--- src/rtl/uart_pkg.sv ---
// Shared definitions for the UART TX arbitration path: FSM states and frame timing.
package uart_pkg;

  typedef enum logic [1:0] {
    IDLE,
    LAUNCH,
    WAIT_DONE
  } arb_state_e;

  localparam int OVERSAMPLE         = 16;
  localparam int FRAME_BITS         = 11;
  localparam int FRAME_CYCLES       = OVERSAMPLE * FRAME_BITS;
  localparam int DEF_TIMEOUT_CYCLES = 256;

endpackage

--- src/rtl/rr_pick.sv ---
// Rotating-priority picker: first asserted request at or after ptr, wrapping modulo NUM_REQ.
module rr_pick #(
  parameter int NUM_REQ = 4,
  parameter int IDW     = $clog2(NUM_REQ)
) (
  input  logic [NUM_REQ-1:0] req,
  input  logic [IDW-1:0]     ptr,
  output logic               valid,
  output logic [IDW-1:0]     winner
);

  always_comb begin
    logic [IDW-1:0] idx;
    valid  = 1'b0;
    winner = '0;
    idx    = '0;
    // Scan farthest-first so the closest hit to ptr is the last one written.
    for (int k = NUM_REQ - 1; k >= 0; k--) begin
      idx = IDW'((int'(ptr) + k) % NUM_REQ);
      if (req[idx]) begin
        valid  = 1'b1;
        winner = idx;
      end
    end
  end

endmodule

--- src/rtl/uart_tx_arbiter.sv ---
// Round-robin owner of a shared UART transmitter: pick, latch, launch, wait for done or watchdog.
module uart_tx_arbiter
  import uart_pkg::*;
#(
  parameter int NUM_REQ        = 4,
  parameter int DATA_WIDTH     = 8,
  parameter int TIMEOUT_CYCLES = DEF_TIMEOUT_CYCLES
) (
  input  logic                          clk,
  input  logic                          rst,
  input  logic [NUM_REQ-1:0]            req,
  input  logic [NUM_REQ*DATA_WIDTH-1:0] req_data,
  output logic [NUM_REQ-1:0]            ack,
  output logic [NUM_REQ-1:0]            done,
  output logic [$clog2(NUM_REQ)-1:0]    grant_id,
  output logic                          tx_start,
  output logic [DATA_WIDTH-1:0]         tx_data,
  input  logic                          tx_busy,
  input  logic                          tx_done,
  output logic                          timeout_err
);

  localparam int IDW = $clog2(NUM_REQ);
  localparam int WDW = $clog2(TIMEOUT_CYCLES);
  localparam logic [WDW-1:0] WD_LAST = WDW'(TIMEOUT_CYCLES - 1);

  if (TIMEOUT_CYCLES <= FRAME_CYCLES) begin : g_bad_timeout
    $error("TIMEOUT_CYCLES must exceed one UART frame");
  end

  arb_state_e            state, state_d;
  logic [IDW-1:0]        ptr, ptr_d, grant_d, win, nxt;
  logic [WDW-1:0]        wd, wd_d;
  logic [NUM_REQ-1:0]    ack_d, done_d;
  logic [DATA_WIDTH-1:0] data_d;
  logic                  start_d, terr_d, pick_valid;

  rr_pick #(.NUM_REQ(NUM_REQ), .IDW(IDW)) u_pick (
    .req    (req),
    .ptr    (ptr),
    .valid  (pick_valid),
    .winner (win)
  );

  assign nxt = (grant_id == IDW'(NUM_REQ - 1)) ? '0 : grant_id + 1'b1;

  always_comb begin
    state_d = state;
    ptr_d   = ptr;
    wd_d    = wd;
    grant_d = grant_id;
    data_d  = tx_data;
    terr_d  = timeout_err;
    ack_d   = '0;
    done_d  = '0;
    start_d = 1'b0;
    case (state)
      IDLE: begin
        if (pick_valid && !tx_busy) begin
          grant_d    = win;
          data_d     = req_data[int'(win)*DATA_WIDTH +: DATA_WIDTH];
          ack_d[win] = 1'b1;
          start_d    = 1'b1;
          state_d    = LAUNCH;
        end
      end
      LAUNCH: begin
        wd_d    = '0;
        state_d = WAIT_DONE;
      end
      WAIT_DONE: begin
        wd_d = wd + 1'b1;
        // A done arriving on the last watchdog cycle still counts as a clean finish.
        if (tx_done) begin
          done_d[grant_id] = 1'b1;
          ptr_d            = nxt;
          state_d          = IDLE;
        end else if (wd == WD_LAST) begin
          terr_d  = 1'b1;
          ptr_d   = nxt;
          state_d = IDLE;
        end
      end
      default: state_d = IDLE;
    endcase
  end

  always_ff @(posedge clk) begin
    if (rst) begin
      state       <= IDLE;
      ptr         <= '0;
      wd          <= '0;
      grant_id    <= '0;
      tx_data     <= '0;
      timeout_err <= 1'b0;
      ack         <= '0;
      done        <= '0;
      tx_start    <= 1'b0;
    end else begin
      state       <= state_d;
      ptr         <= ptr_d;
      wd          <= wd_d;
      grant_id    <= grant_d;
      tx_data     <= data_d;
      timeout_err <= terr_d;
      ack         <= ack_d;
      done        <= done_d;
      tx_start    <= start_d;
    end
  end

endmodule

--- config.mk ---
export PLATFORM = ihp-sg13g2
export DESIGN_NAME = uart_tx_arbiter
export DESIGN_NICKNAME = d
export VERILOG_FILES = /design/src/rtl/uart_pkg.sv /design/src/rtl/rr_pick.sv /design/src/rtl/uart_tx_arbiter.sv
export SDC_FILE = /design/constraint.sdc
export NUM_CORES = 1
export LEC_CHECK = 0
export ABC_AREA = 1
export BUFFER_PORTS_ARGS = -buffer_cell sg13g2_buf_4
export CORE_MARGIN = 22
export CORE_UTILIZATION = 55
export CTS_CLUSTER_DIAMETER = 50
export CTS_CLUSTER_SIZE = 6
export DETAILED_ROUTE_END_ITERATION = 7
export PLACE_DENSITY = 0.83
export SETUP_SLACK_MARGIN = 0.1
export SLEW_MARGIN = 10
export SYNTH_ARGS = -nofsm -noshare
export SYNTH_HDL_FRONTEND = slang
export SYNTH_SLANG_ARGS = --single-unit
--- constraint.sdc ---
create_clock -name clk -period 2.3 [get_ports clk]
set_input_delay 0.115 -clock clk [delete_from_list [all_inputs] [get_ports clk]]
set_output_delay 0.115 -clock clk [all_outputs]
set_load 0.02 [all_outputs]
==> results.cfg, run 1 <==
[outcome]
outcome = finished, final reports clean

[timing]
fin_setup_tns_ns = 0
clock_skew_ns = 0.00331
rsz0062_at_grt = false
drv_fanout = 0
final_hold_viol_count = 0
slew_headroom_pct = 92.3
fin_crit_sh_pct = 77.8
slew_viol_final = 0
clock.fmax_ghz = 0.559
tightest_slew_ns = 0.194
setup_slack_ns = 0.510
setup_violations = 0
final.min_clock_period_ns = 1.79

[floorplanning]
die_y_um = 121
die_x_um = 121
coreArea_sq_mm = 0.00584
start_util_pct = 56.5
nWellTaps = 0
io_pins = 60
die_area_sq_mm = 0.0148
rows = 20

[logic_synthesis]
ys_warn_count = 1
ys_seq_elements = 32
yosys.area.top_type = dfrbpq_1
synth_top_area_share_pct = 47.5
postSynthCellCount = 240
syn_avg_cell_area_sq_um = 13.8
yosys-top-cells-area = dfrbpq_1 47%, nand2_1 8.8%, nand3_1 7.1%, a21oi_1 6.9%, nor2_1 5.9%
synth.distinct_cells = 25
netlist_area_sq_mm = 0.00330
ys_seq_area_share_pct = 47.5

[layout]
area_growth_syn_to_layout_pct = 36.1
n_antenna_cell = 0
final_net_count = 383
most-common-layout-cells = 68 x buf_4, 40 x nand2_1, 32 x dfrbpq_1, 32 x tiehi, 27 x nor2_1
nFillCells = 286
layout_commonest_cell = buf_4
drive_above_1_share_pct = 22.9

[worst_hold_path]
min_path_type = in -> reg
holdPathStages = 2

[setup_path]
required_ns = 2.40
worstPathMaxFanout = 8
critPathLaunchType = register
crit_path_end_kind = register
criticalPathCategory = reg -> reg
worstPathArrival_ns = 1.89
rr_worst_depth = 15

[global_route]
grt_start_max_net_pins = 9
overflow = 0
grt_pass1_wl_um = 10900
antenna_found_initial = 0
grt_pass1_vias = 1766
grt_use_total_pct = 6.97

[power]
p_per_area_mw_per_mm2 = 284
ir_drop_v = 0.00289
power.leakage_nw = 109

[route]
drtPass1Iterations = 4
vias = 1770
wl_metal3_um = 3290
via_per_inst = 5.19
dr_wl_metal4_um = 98
wl_metal2_um = 3580
wl_per_cell_um = 20.4
first_iter_violations = 91
antenna_left = 0
wl_um = 6970
drc = 0

[clock_network]
cts_max_level = 3
cts.path.max_buffers = 2
ctsResizeCount = 0
ctsHoldBuffers = 0
root_buffer = buf_4
cts.sinks = 32
clk_latency_ns = 0.21
cts_tree = done
clkSlewWorstSetupHoldPaths_ns = 0.04
post_cts.repair.setup_buffers = 0
numCtsBuffers = 9

[placement]
gp_routability_congestion = 0.607
dp_hpwl_um = 5880
port_buffers = 59
post-place-ws_ns = 0.546

[job]
cap_violations = 0
[worst max-delay path: stages (launching register included)]
cell and delay (ns):
dfrbpq_1 0.22, buf_1 0.19, inv_2 0.09, nor2_1 0.12, nor2_1 0.08, nor2_1 0.10
inv_1 0.07, nand2_1 0.06, nand2_1 0.06, nand2_2 0.07, buf_1 0.16, buf_1 0.19
nand3_1 0.10, nand3_1 0.08, nor2b_1 0.04, nor2b_1 0.05
[cells by family (layout without fill, tap and decap cells)]
kind of cell | after synthesis | after routing | synth area share (%)
other | 1 | 32 | 0.220
buffers and inverters | 35 | 105 | 7.36
XOR/XNOR | 3 | 3 | 1.32
flip-flops | 32 | 32 | 47.5
AO/OA/AOI/OAI | 37 | 37 | 10.3
AND/OR/NAND/NOR | 132 | 132 | 33.3
[metrics by stage]
stage | area [sq um] | hold slack [ns] | cells | utilization [%] | total power (W)
after floorplan | 3530 | 0.179 | 271 | - | 0.000929
after global placement | 4360 | 0.271 | 332 | 74.7 | 0.00102
after detailed placement | 4360 | 0.274 | 332 | 74.7 | 0.00102
after CTS | 4490 | 0.0385 | 341 | 76.9 | 0.00129
after global routing | 4490 | 0.0304 | 341 | 76.9 | 0.00133
final | 4490 | 0.0501 | 341 | 76.9 | 0.00128
[sequential cells by signal, summed over array words and instances, names as in the netlist]
name,flops
timeout_err,1
grant_id,2
ack,4
state,2
done,4
ptr,2
tx_data,8
wd,8
tx_start,1
[power by group]
part / internal (W) / total, W / switching [W]
sequential: 0.000787 / 0.000800 / 0.0000125
combinational: 0.0000980 / 0.000213 / 0.000115
clock: 0.000143 / 0.000265 / 0.000122
total: 0.00103 / 0.00128 / 0.000250
[cell type report]
cell class | instances | area, sq um | share of cell area [%]
Inverter | 27 | 151 | 3.35
Clock buffer | 9 | 131 | 2.91
Multi-Input combinational cell | 172 | 1480 | 33.0
Tie cell | 32 | 232 | 5.17
Sequential cell | 32 | 1570 | 34.9
Timing Repair Buffer | 69 | 929 | 20.7
[layer usage]
layer	vias up	part of all wire (%)	global-route usage [%]
Metal5	-	0	0
Metal4	0	1.4	0
Metal3	18	47	11.7
Metal2	777	51	16.8
Metal1	975	-	-
[Yosys cell counts]
cell,number
o21ai_1,10
a21oi_1,25
nor4_1,1
or2_1,1
inv_2,2
nor2b_1,14
nor2_2,4
xnor2_1,2
a21o_1,1
xor2_1,1
buf_8,1
nand4_1,1
buf_1,3
buf_4,2
dfrbpq_1,32
nand2_2,3
nor2_1,27
nand2_1,40
nor3_1,14
nand3_1,26
nor3_2,1
tiehi,1
buf_2,2
inv_1,25
a22oi_1,1
[worst paths after layout]
check | startpoint | to | slack, ns
max | ptr[0] | tx_data[3] | 0.51
min | rst | timeout_err | 0.05
max reg2reg | ptr[0] | tx_data[3] | 0.51
min reg2reg | timeout_err | timeout_err | 0.29
No activity file was read; power rests on OpenSTA's default activity.
==> run 2, diff against run 1 <==
--- a/config.mk
+++ b/config.mk
@@ -8,11 +8,11 @@
 export ABC_AREA = 1
 export BUFFER_PORTS_ARGS = -buffer_cell sg13g2_buf_4
 export CORE_MARGIN = 22
-export CORE_UTILIZATION = 55
+export CORE_UTILIZATION = 53
 export CTS_CLUSTER_DIAMETER = 50
 export CTS_CLUSTER_SIZE = 6
 export DETAILED_ROUTE_END_ITERATION = 7
-export PLACE_DENSITY = 0.83
+export PLACE_DENSITY = 0.8
 export SETUP_SLACK_MARGIN = 0.1
 export SLEW_MARGIN = 10
 export SYNTH_ARGS = -nofsm -noshare
==> constraint.sdc (replaced) <==
create_clock -name clk -period 1.8 [get_ports clk]
set_input_delay 0.09 -clock clk [delete_from_list [all_inputs] [get_ports clk]]
set_output_delay 0.09 -clock clk [all_outputs]
set_load 0.02 [all_outputs]
==> results.cfg, run 2 (synthesis results as in run 1) <==
[layout]
n_antenna_cell = 0
fin_area_sq_mm = 0.00453
reg_top3 = tx_data x8, wd x8
final_net_count = 386
area_growth_syn_to_layout_pct = 37.3
layout_commonest_cell = buf_4
most-common-layout-cells = 68 x buf_4, 39 x nand2_1, 32 x dfrbpq_1, 32 x tiehi, 27 x nor2_1
drive_above_1_share_pct = 24.4
fin_util_pct = 76.2

[placement]
port_buffers = 59
gp_routability_congestion = 0.579
dp_hpwl_um = 6200
dpl-instance-area_sq_mm = 0.00436

[job]
cap_violations = 0

[route]
wl_per_cell_um = 21.8
drc = 0
drtPass1Iterations = 4
vias = 1774
first_iter_violations = 100
wl_um = 7490
via_per_inst = 5.16
antenna_left = 0

[clock_network]
cts_tree = done
root_buffer = buf_4
cts.path.max_buffers = 2
clkSlewWorstSetupHoldPaths_ns = 0.04
clk_latency_ns = 0.22
numCtsBuffers = 9
cts.sinks = 32
cts_max_level = 3

[setup_path]
cpPeakStageDelay_ns = 0.23
cpMaxStageDelayCell = dfrbpq_1
crit_path_frequent_cell = nand2_1
path_cells = buf_2, xor2_1, nand2_2, nand2_1, nand2_2, nand2_1, nand2_1, nand2_2, nor2_2, buf_2, nand2_1, nand3_1, nor2b_1, nor2b_1
critPathLaunchType = register
criticalPathCategory = reg -> reg
crit_path_end_kind = register
worstPathMaxFanout = 7
worstPathArrival_ns = 1.62
required_ns = 1.91

[timing]
setup_violations = 0
clock_skew_ns = 0.00436
slew_viol_final = 0
tightest_slew_ns = 0.196
clock.fmax_ghz = 0.661
slew_headroom_pct = 92.2
fin_setup_tns_ns = 0
fin_crit_sh_pct = 84.0
drv_fanout = 0
final.min_clock_period_ns = 1.51
rsz0062_at_grt = false
final_hold_viol_count = 0

[outcome]
outcome = finished, final reports clean

[floorplanning]
die_y_um = 123
die_x_um = 123
coreArea_sq_mm = 0.00595
rows = 20
start_util_pct = 55.5
io_pins = 60
die_area_sq_mm = 0.0151
nWellTaps = 0

[global_route]
overflow = 0
grt_use_total_pct = 7.10
grt_pass1_vias = 1908
grt_start_max_net_pins = 9
antenna_found_initial = 0
grt_pass1_wl_um = 11900

[power]
power.leakage_nw = 117
p_per_area_mw_per_mm2 = 364
ir_drop_v = 0.00846
p_total_w = 0.00165

[worst_hold_path]
min_path_type = in -> reg
run 2: cell count changes in the layout (fill, tap and decap cells not counted), sizes merged:
cell and change:
buf +3
run 2: what timing repair did:
action	CTS	global route
setup buffers	0	3
gates resized for setup	0	4
setup endpoints to repair	0	8
hold buffers	0	0
run 2: final timing paths:
check / endpoint / slack (ns) / cells past startpoint / startpoint
max: tx_data[3] / 0.29 / 14 / ptr[0]
max reg2reg: tx_data[3] / 0.29 / 14 / ptr[0]
min reg2reg: timeout_err / 0.30 / 2 / timeout_err
min: wd[7] / 0.03 / 2 / rst
run 2: routing by layer:
metal   wire length, um  GRT usage [%]  vias to the layer above
Metal5                0              0                        -
Metal4               78              0                        0
Metal3             3530           11.6                       23
Metal2             3880           17.5                      767
Metal1                -              -                      984
run 2: power by group:
group / total (W) / internal (W) / switching, W
clock network: 0.000342 / 0.000182 / 0.000159
registers: 0.00102 / 0.00101 / 0.0000170
logic: 0.000283 / 0.000130 / 0.000153
total: 0.00165 / 0.00132 / 0.000329
run 2: worst max-delay path, delay by kind of cell, from the launching register on:
family,cells,cell delay (ns)
buffers and inverters,2,0.24
XOR/XNOR,1,0.17
flip-flops,1,0.23
AND/OR/NAND/NOR,11,0.77
run 2: through the flow:
step,setup slack [ns],hold WS (ns),std cells
floorplan,0.582,0.154,271
global placement,0.291,0.252,332
detailed placement,0.190,0.260,332
CTS,0.173,0.0259,341
global route,0.133,0.0161,344
finish,0.287,0.0328,344
run 2: cell type report:
class	count	area, sq um
multi-input cells	172	1490
tie cells	32	232
fillers	284	1420
flip-flops and latches	32	1570
repair buffers	72	958
inverters	27	151
clock buffers	9	131
==> run 3, diff against run 2 <==
==> constraint.sdc (replaced) <==
create_clock -name clk -period 1.4 [get_ports clk]
set_input_delay 0.07 -clock clk [delete_from_list [all_inputs] [get_ports clk]]
set_output_delay 0.07 -clock clk [all_outputs]
set_load 0.02 [all_outputs]
==> results.cfg, run 3 (synthesis results as in run 1) <==
[floorplanning]
nWellTaps = 0
die_area_sq_mm = 0.0151
coreArea_sq_mm = 0.00595
io_pins = 60
die_x_um = 123
start_util_pct = 55.5
rows = 20
die_y_um = 123

[layout]
multi_input_area_sq_mm = 0.00158
layout.cells.non_filler = 357
regArea_sq_mm = 0.00157
drive_above_1_share_pct = 31.7
n_antenna_cell = 0
final_net_count = 399
nFillCells = 245
layout_commonest_cell = buf_4
reg_top3 = tx_data x8, wd x8
area_growth_syn_to_layout_pct = 44.9
most-common-layout-cells = 70 x buf_4, 34 x nand2_1, 32 x tiehi

[route]
wl_per_cell_um = 21.2
drc = 0
wl_um = 7590
vias = 1841
antenna_left = 0
first_iter_violations = 113
drtPass1Iterations = 4
via_per_inst = 5.16

[setup_path]
path_buf_inv = 2
worstPathArrival_ns = 1.45
cpMaxStageDelayCell = dfrbpq_2
worstPathMaxFanout = 8
cpPeakStageDelay_ns = 0.21
crit_family = simple AND/OR/NAND/NOR gates
criticalPathCategory = reg -> reg
critPathLaunchType = register
path_cells = buf_8, xor2_1, nor2_1, nand2_1, nand2_1, nand2_1, nand2_1, nand2_1, buf_4, nand3_1, nand2_1, nor3_1, nor2b_1
crit_path_frequent_cell = nand2_1
required_ns = 1.50
crit_path_end_kind = register

[timing]
slew_headroom_pct = 92.5
rsz0062_at_grt = true
slew_viol_final = 0
drv_fanout = 0
fin_setup_tns_ns = 0
clock_skew_ns = 0.00524
whs_ns = 0.0198
tightest_slew_ns = 0.189
final.min_clock_period_ns = 1.35
clock.fmax_ghz = 0.742
fin_crit_sh_pct = 96.3
final_hold_viol_count = 0
setup_violations = 0

[placement]
gp_routability_congestion = 0.571
dp_hpwl_um = 6000
placedCellCount = 341
port_buffers = 59

[clock_network]
clkSlewWorstSetupHoldPaths_ns = 0.04
clk_latency_ns = 0.21
root_buffer = buf_4
cts_tree = done
numCtsBuffers = 9
cts_max_level = 3
cts.path.max_buffers = 2
cts.sinks = 32

[global_route]
grt_use_total_pct = 7.02
grt_start_max_net_pins = 9
grt_pass1_wl_um = 11900
grt_pass1_vias = 1959
antenna_found_initial = 0
overflow = 0

[power]
power.leakage_nw = 109
ir_drop_v = 0.00353
p_per_area_mw_per_mm2 = 452

[job]
cap_violations = 0

[worst_hold_path]
min_path_type = in -> reg

[outcome]
outcome = finished, final reports clean
## run 3: layout make-up
| class | instances | area share, % |
|---|---|---|
| multi-input combinational | 172 | 33.0 |
| tie | 32 | 4.85 |
| clock buffer | 9 | 2.73 |
| sequential | 32 | 32.8 |
| inverter | 27 | 3.22 |
| timing repair buffer | 85 | 23.3 |
## run 3: what timing repair did
action                                  CTS  global route
endpoints found under the setup margin   11            15
cloned                                    0             0
hold buffers                              0             0
endpoints found under the hold margin     0             0
pin swaps                                 7             2
resized for setup                        23            11
setup buffers                             6             1
## run 3: per-stage QoR
step	instance area [sq um]	total power, W	utilization [%]	worst slack [ns]
finish	4780	0.00216	80.4	0.0519
global route	4780	0.00226	80.4	-0.0585
CTS	4730	0.00216	79.5	0.0983
detailed placement	4450	0.00169	74.8	-0.0143
global placement	4450	0.00168	74.8	0.00739
floorplan	3530	0.00153	-	0.182
## run 3: worst paths after layout
check	end	depth (start not counted)	start	slack, ns
worst max-delay path	tx_data[5]	13	ptr[0]	0.05
worst min-delay path	timeout_err	2	rst	0.02
worst min register to register	timeout_err	2	timeout_err	0.29
worst max register to register	tx_data[5]	13	ptr[0]	0.05
## run 3: metal layers
metal   share of wire [%]  vias to the layer above  GRT usage [%]  routed length [um]
Metal2                 49                      807           16.5                3690
Metal3                 50                       26           12.1                3790
Metal1                  -                     1008              -                   -
Metal5                  0                        -              0                   0
Metal4                1.3                        0              0                  99
## run 3: power by group
part	switching (W)	internal, W
clock network	0.000205	0.000235
registers	0.0000216	0.00129
logic	0.000213	0.000194
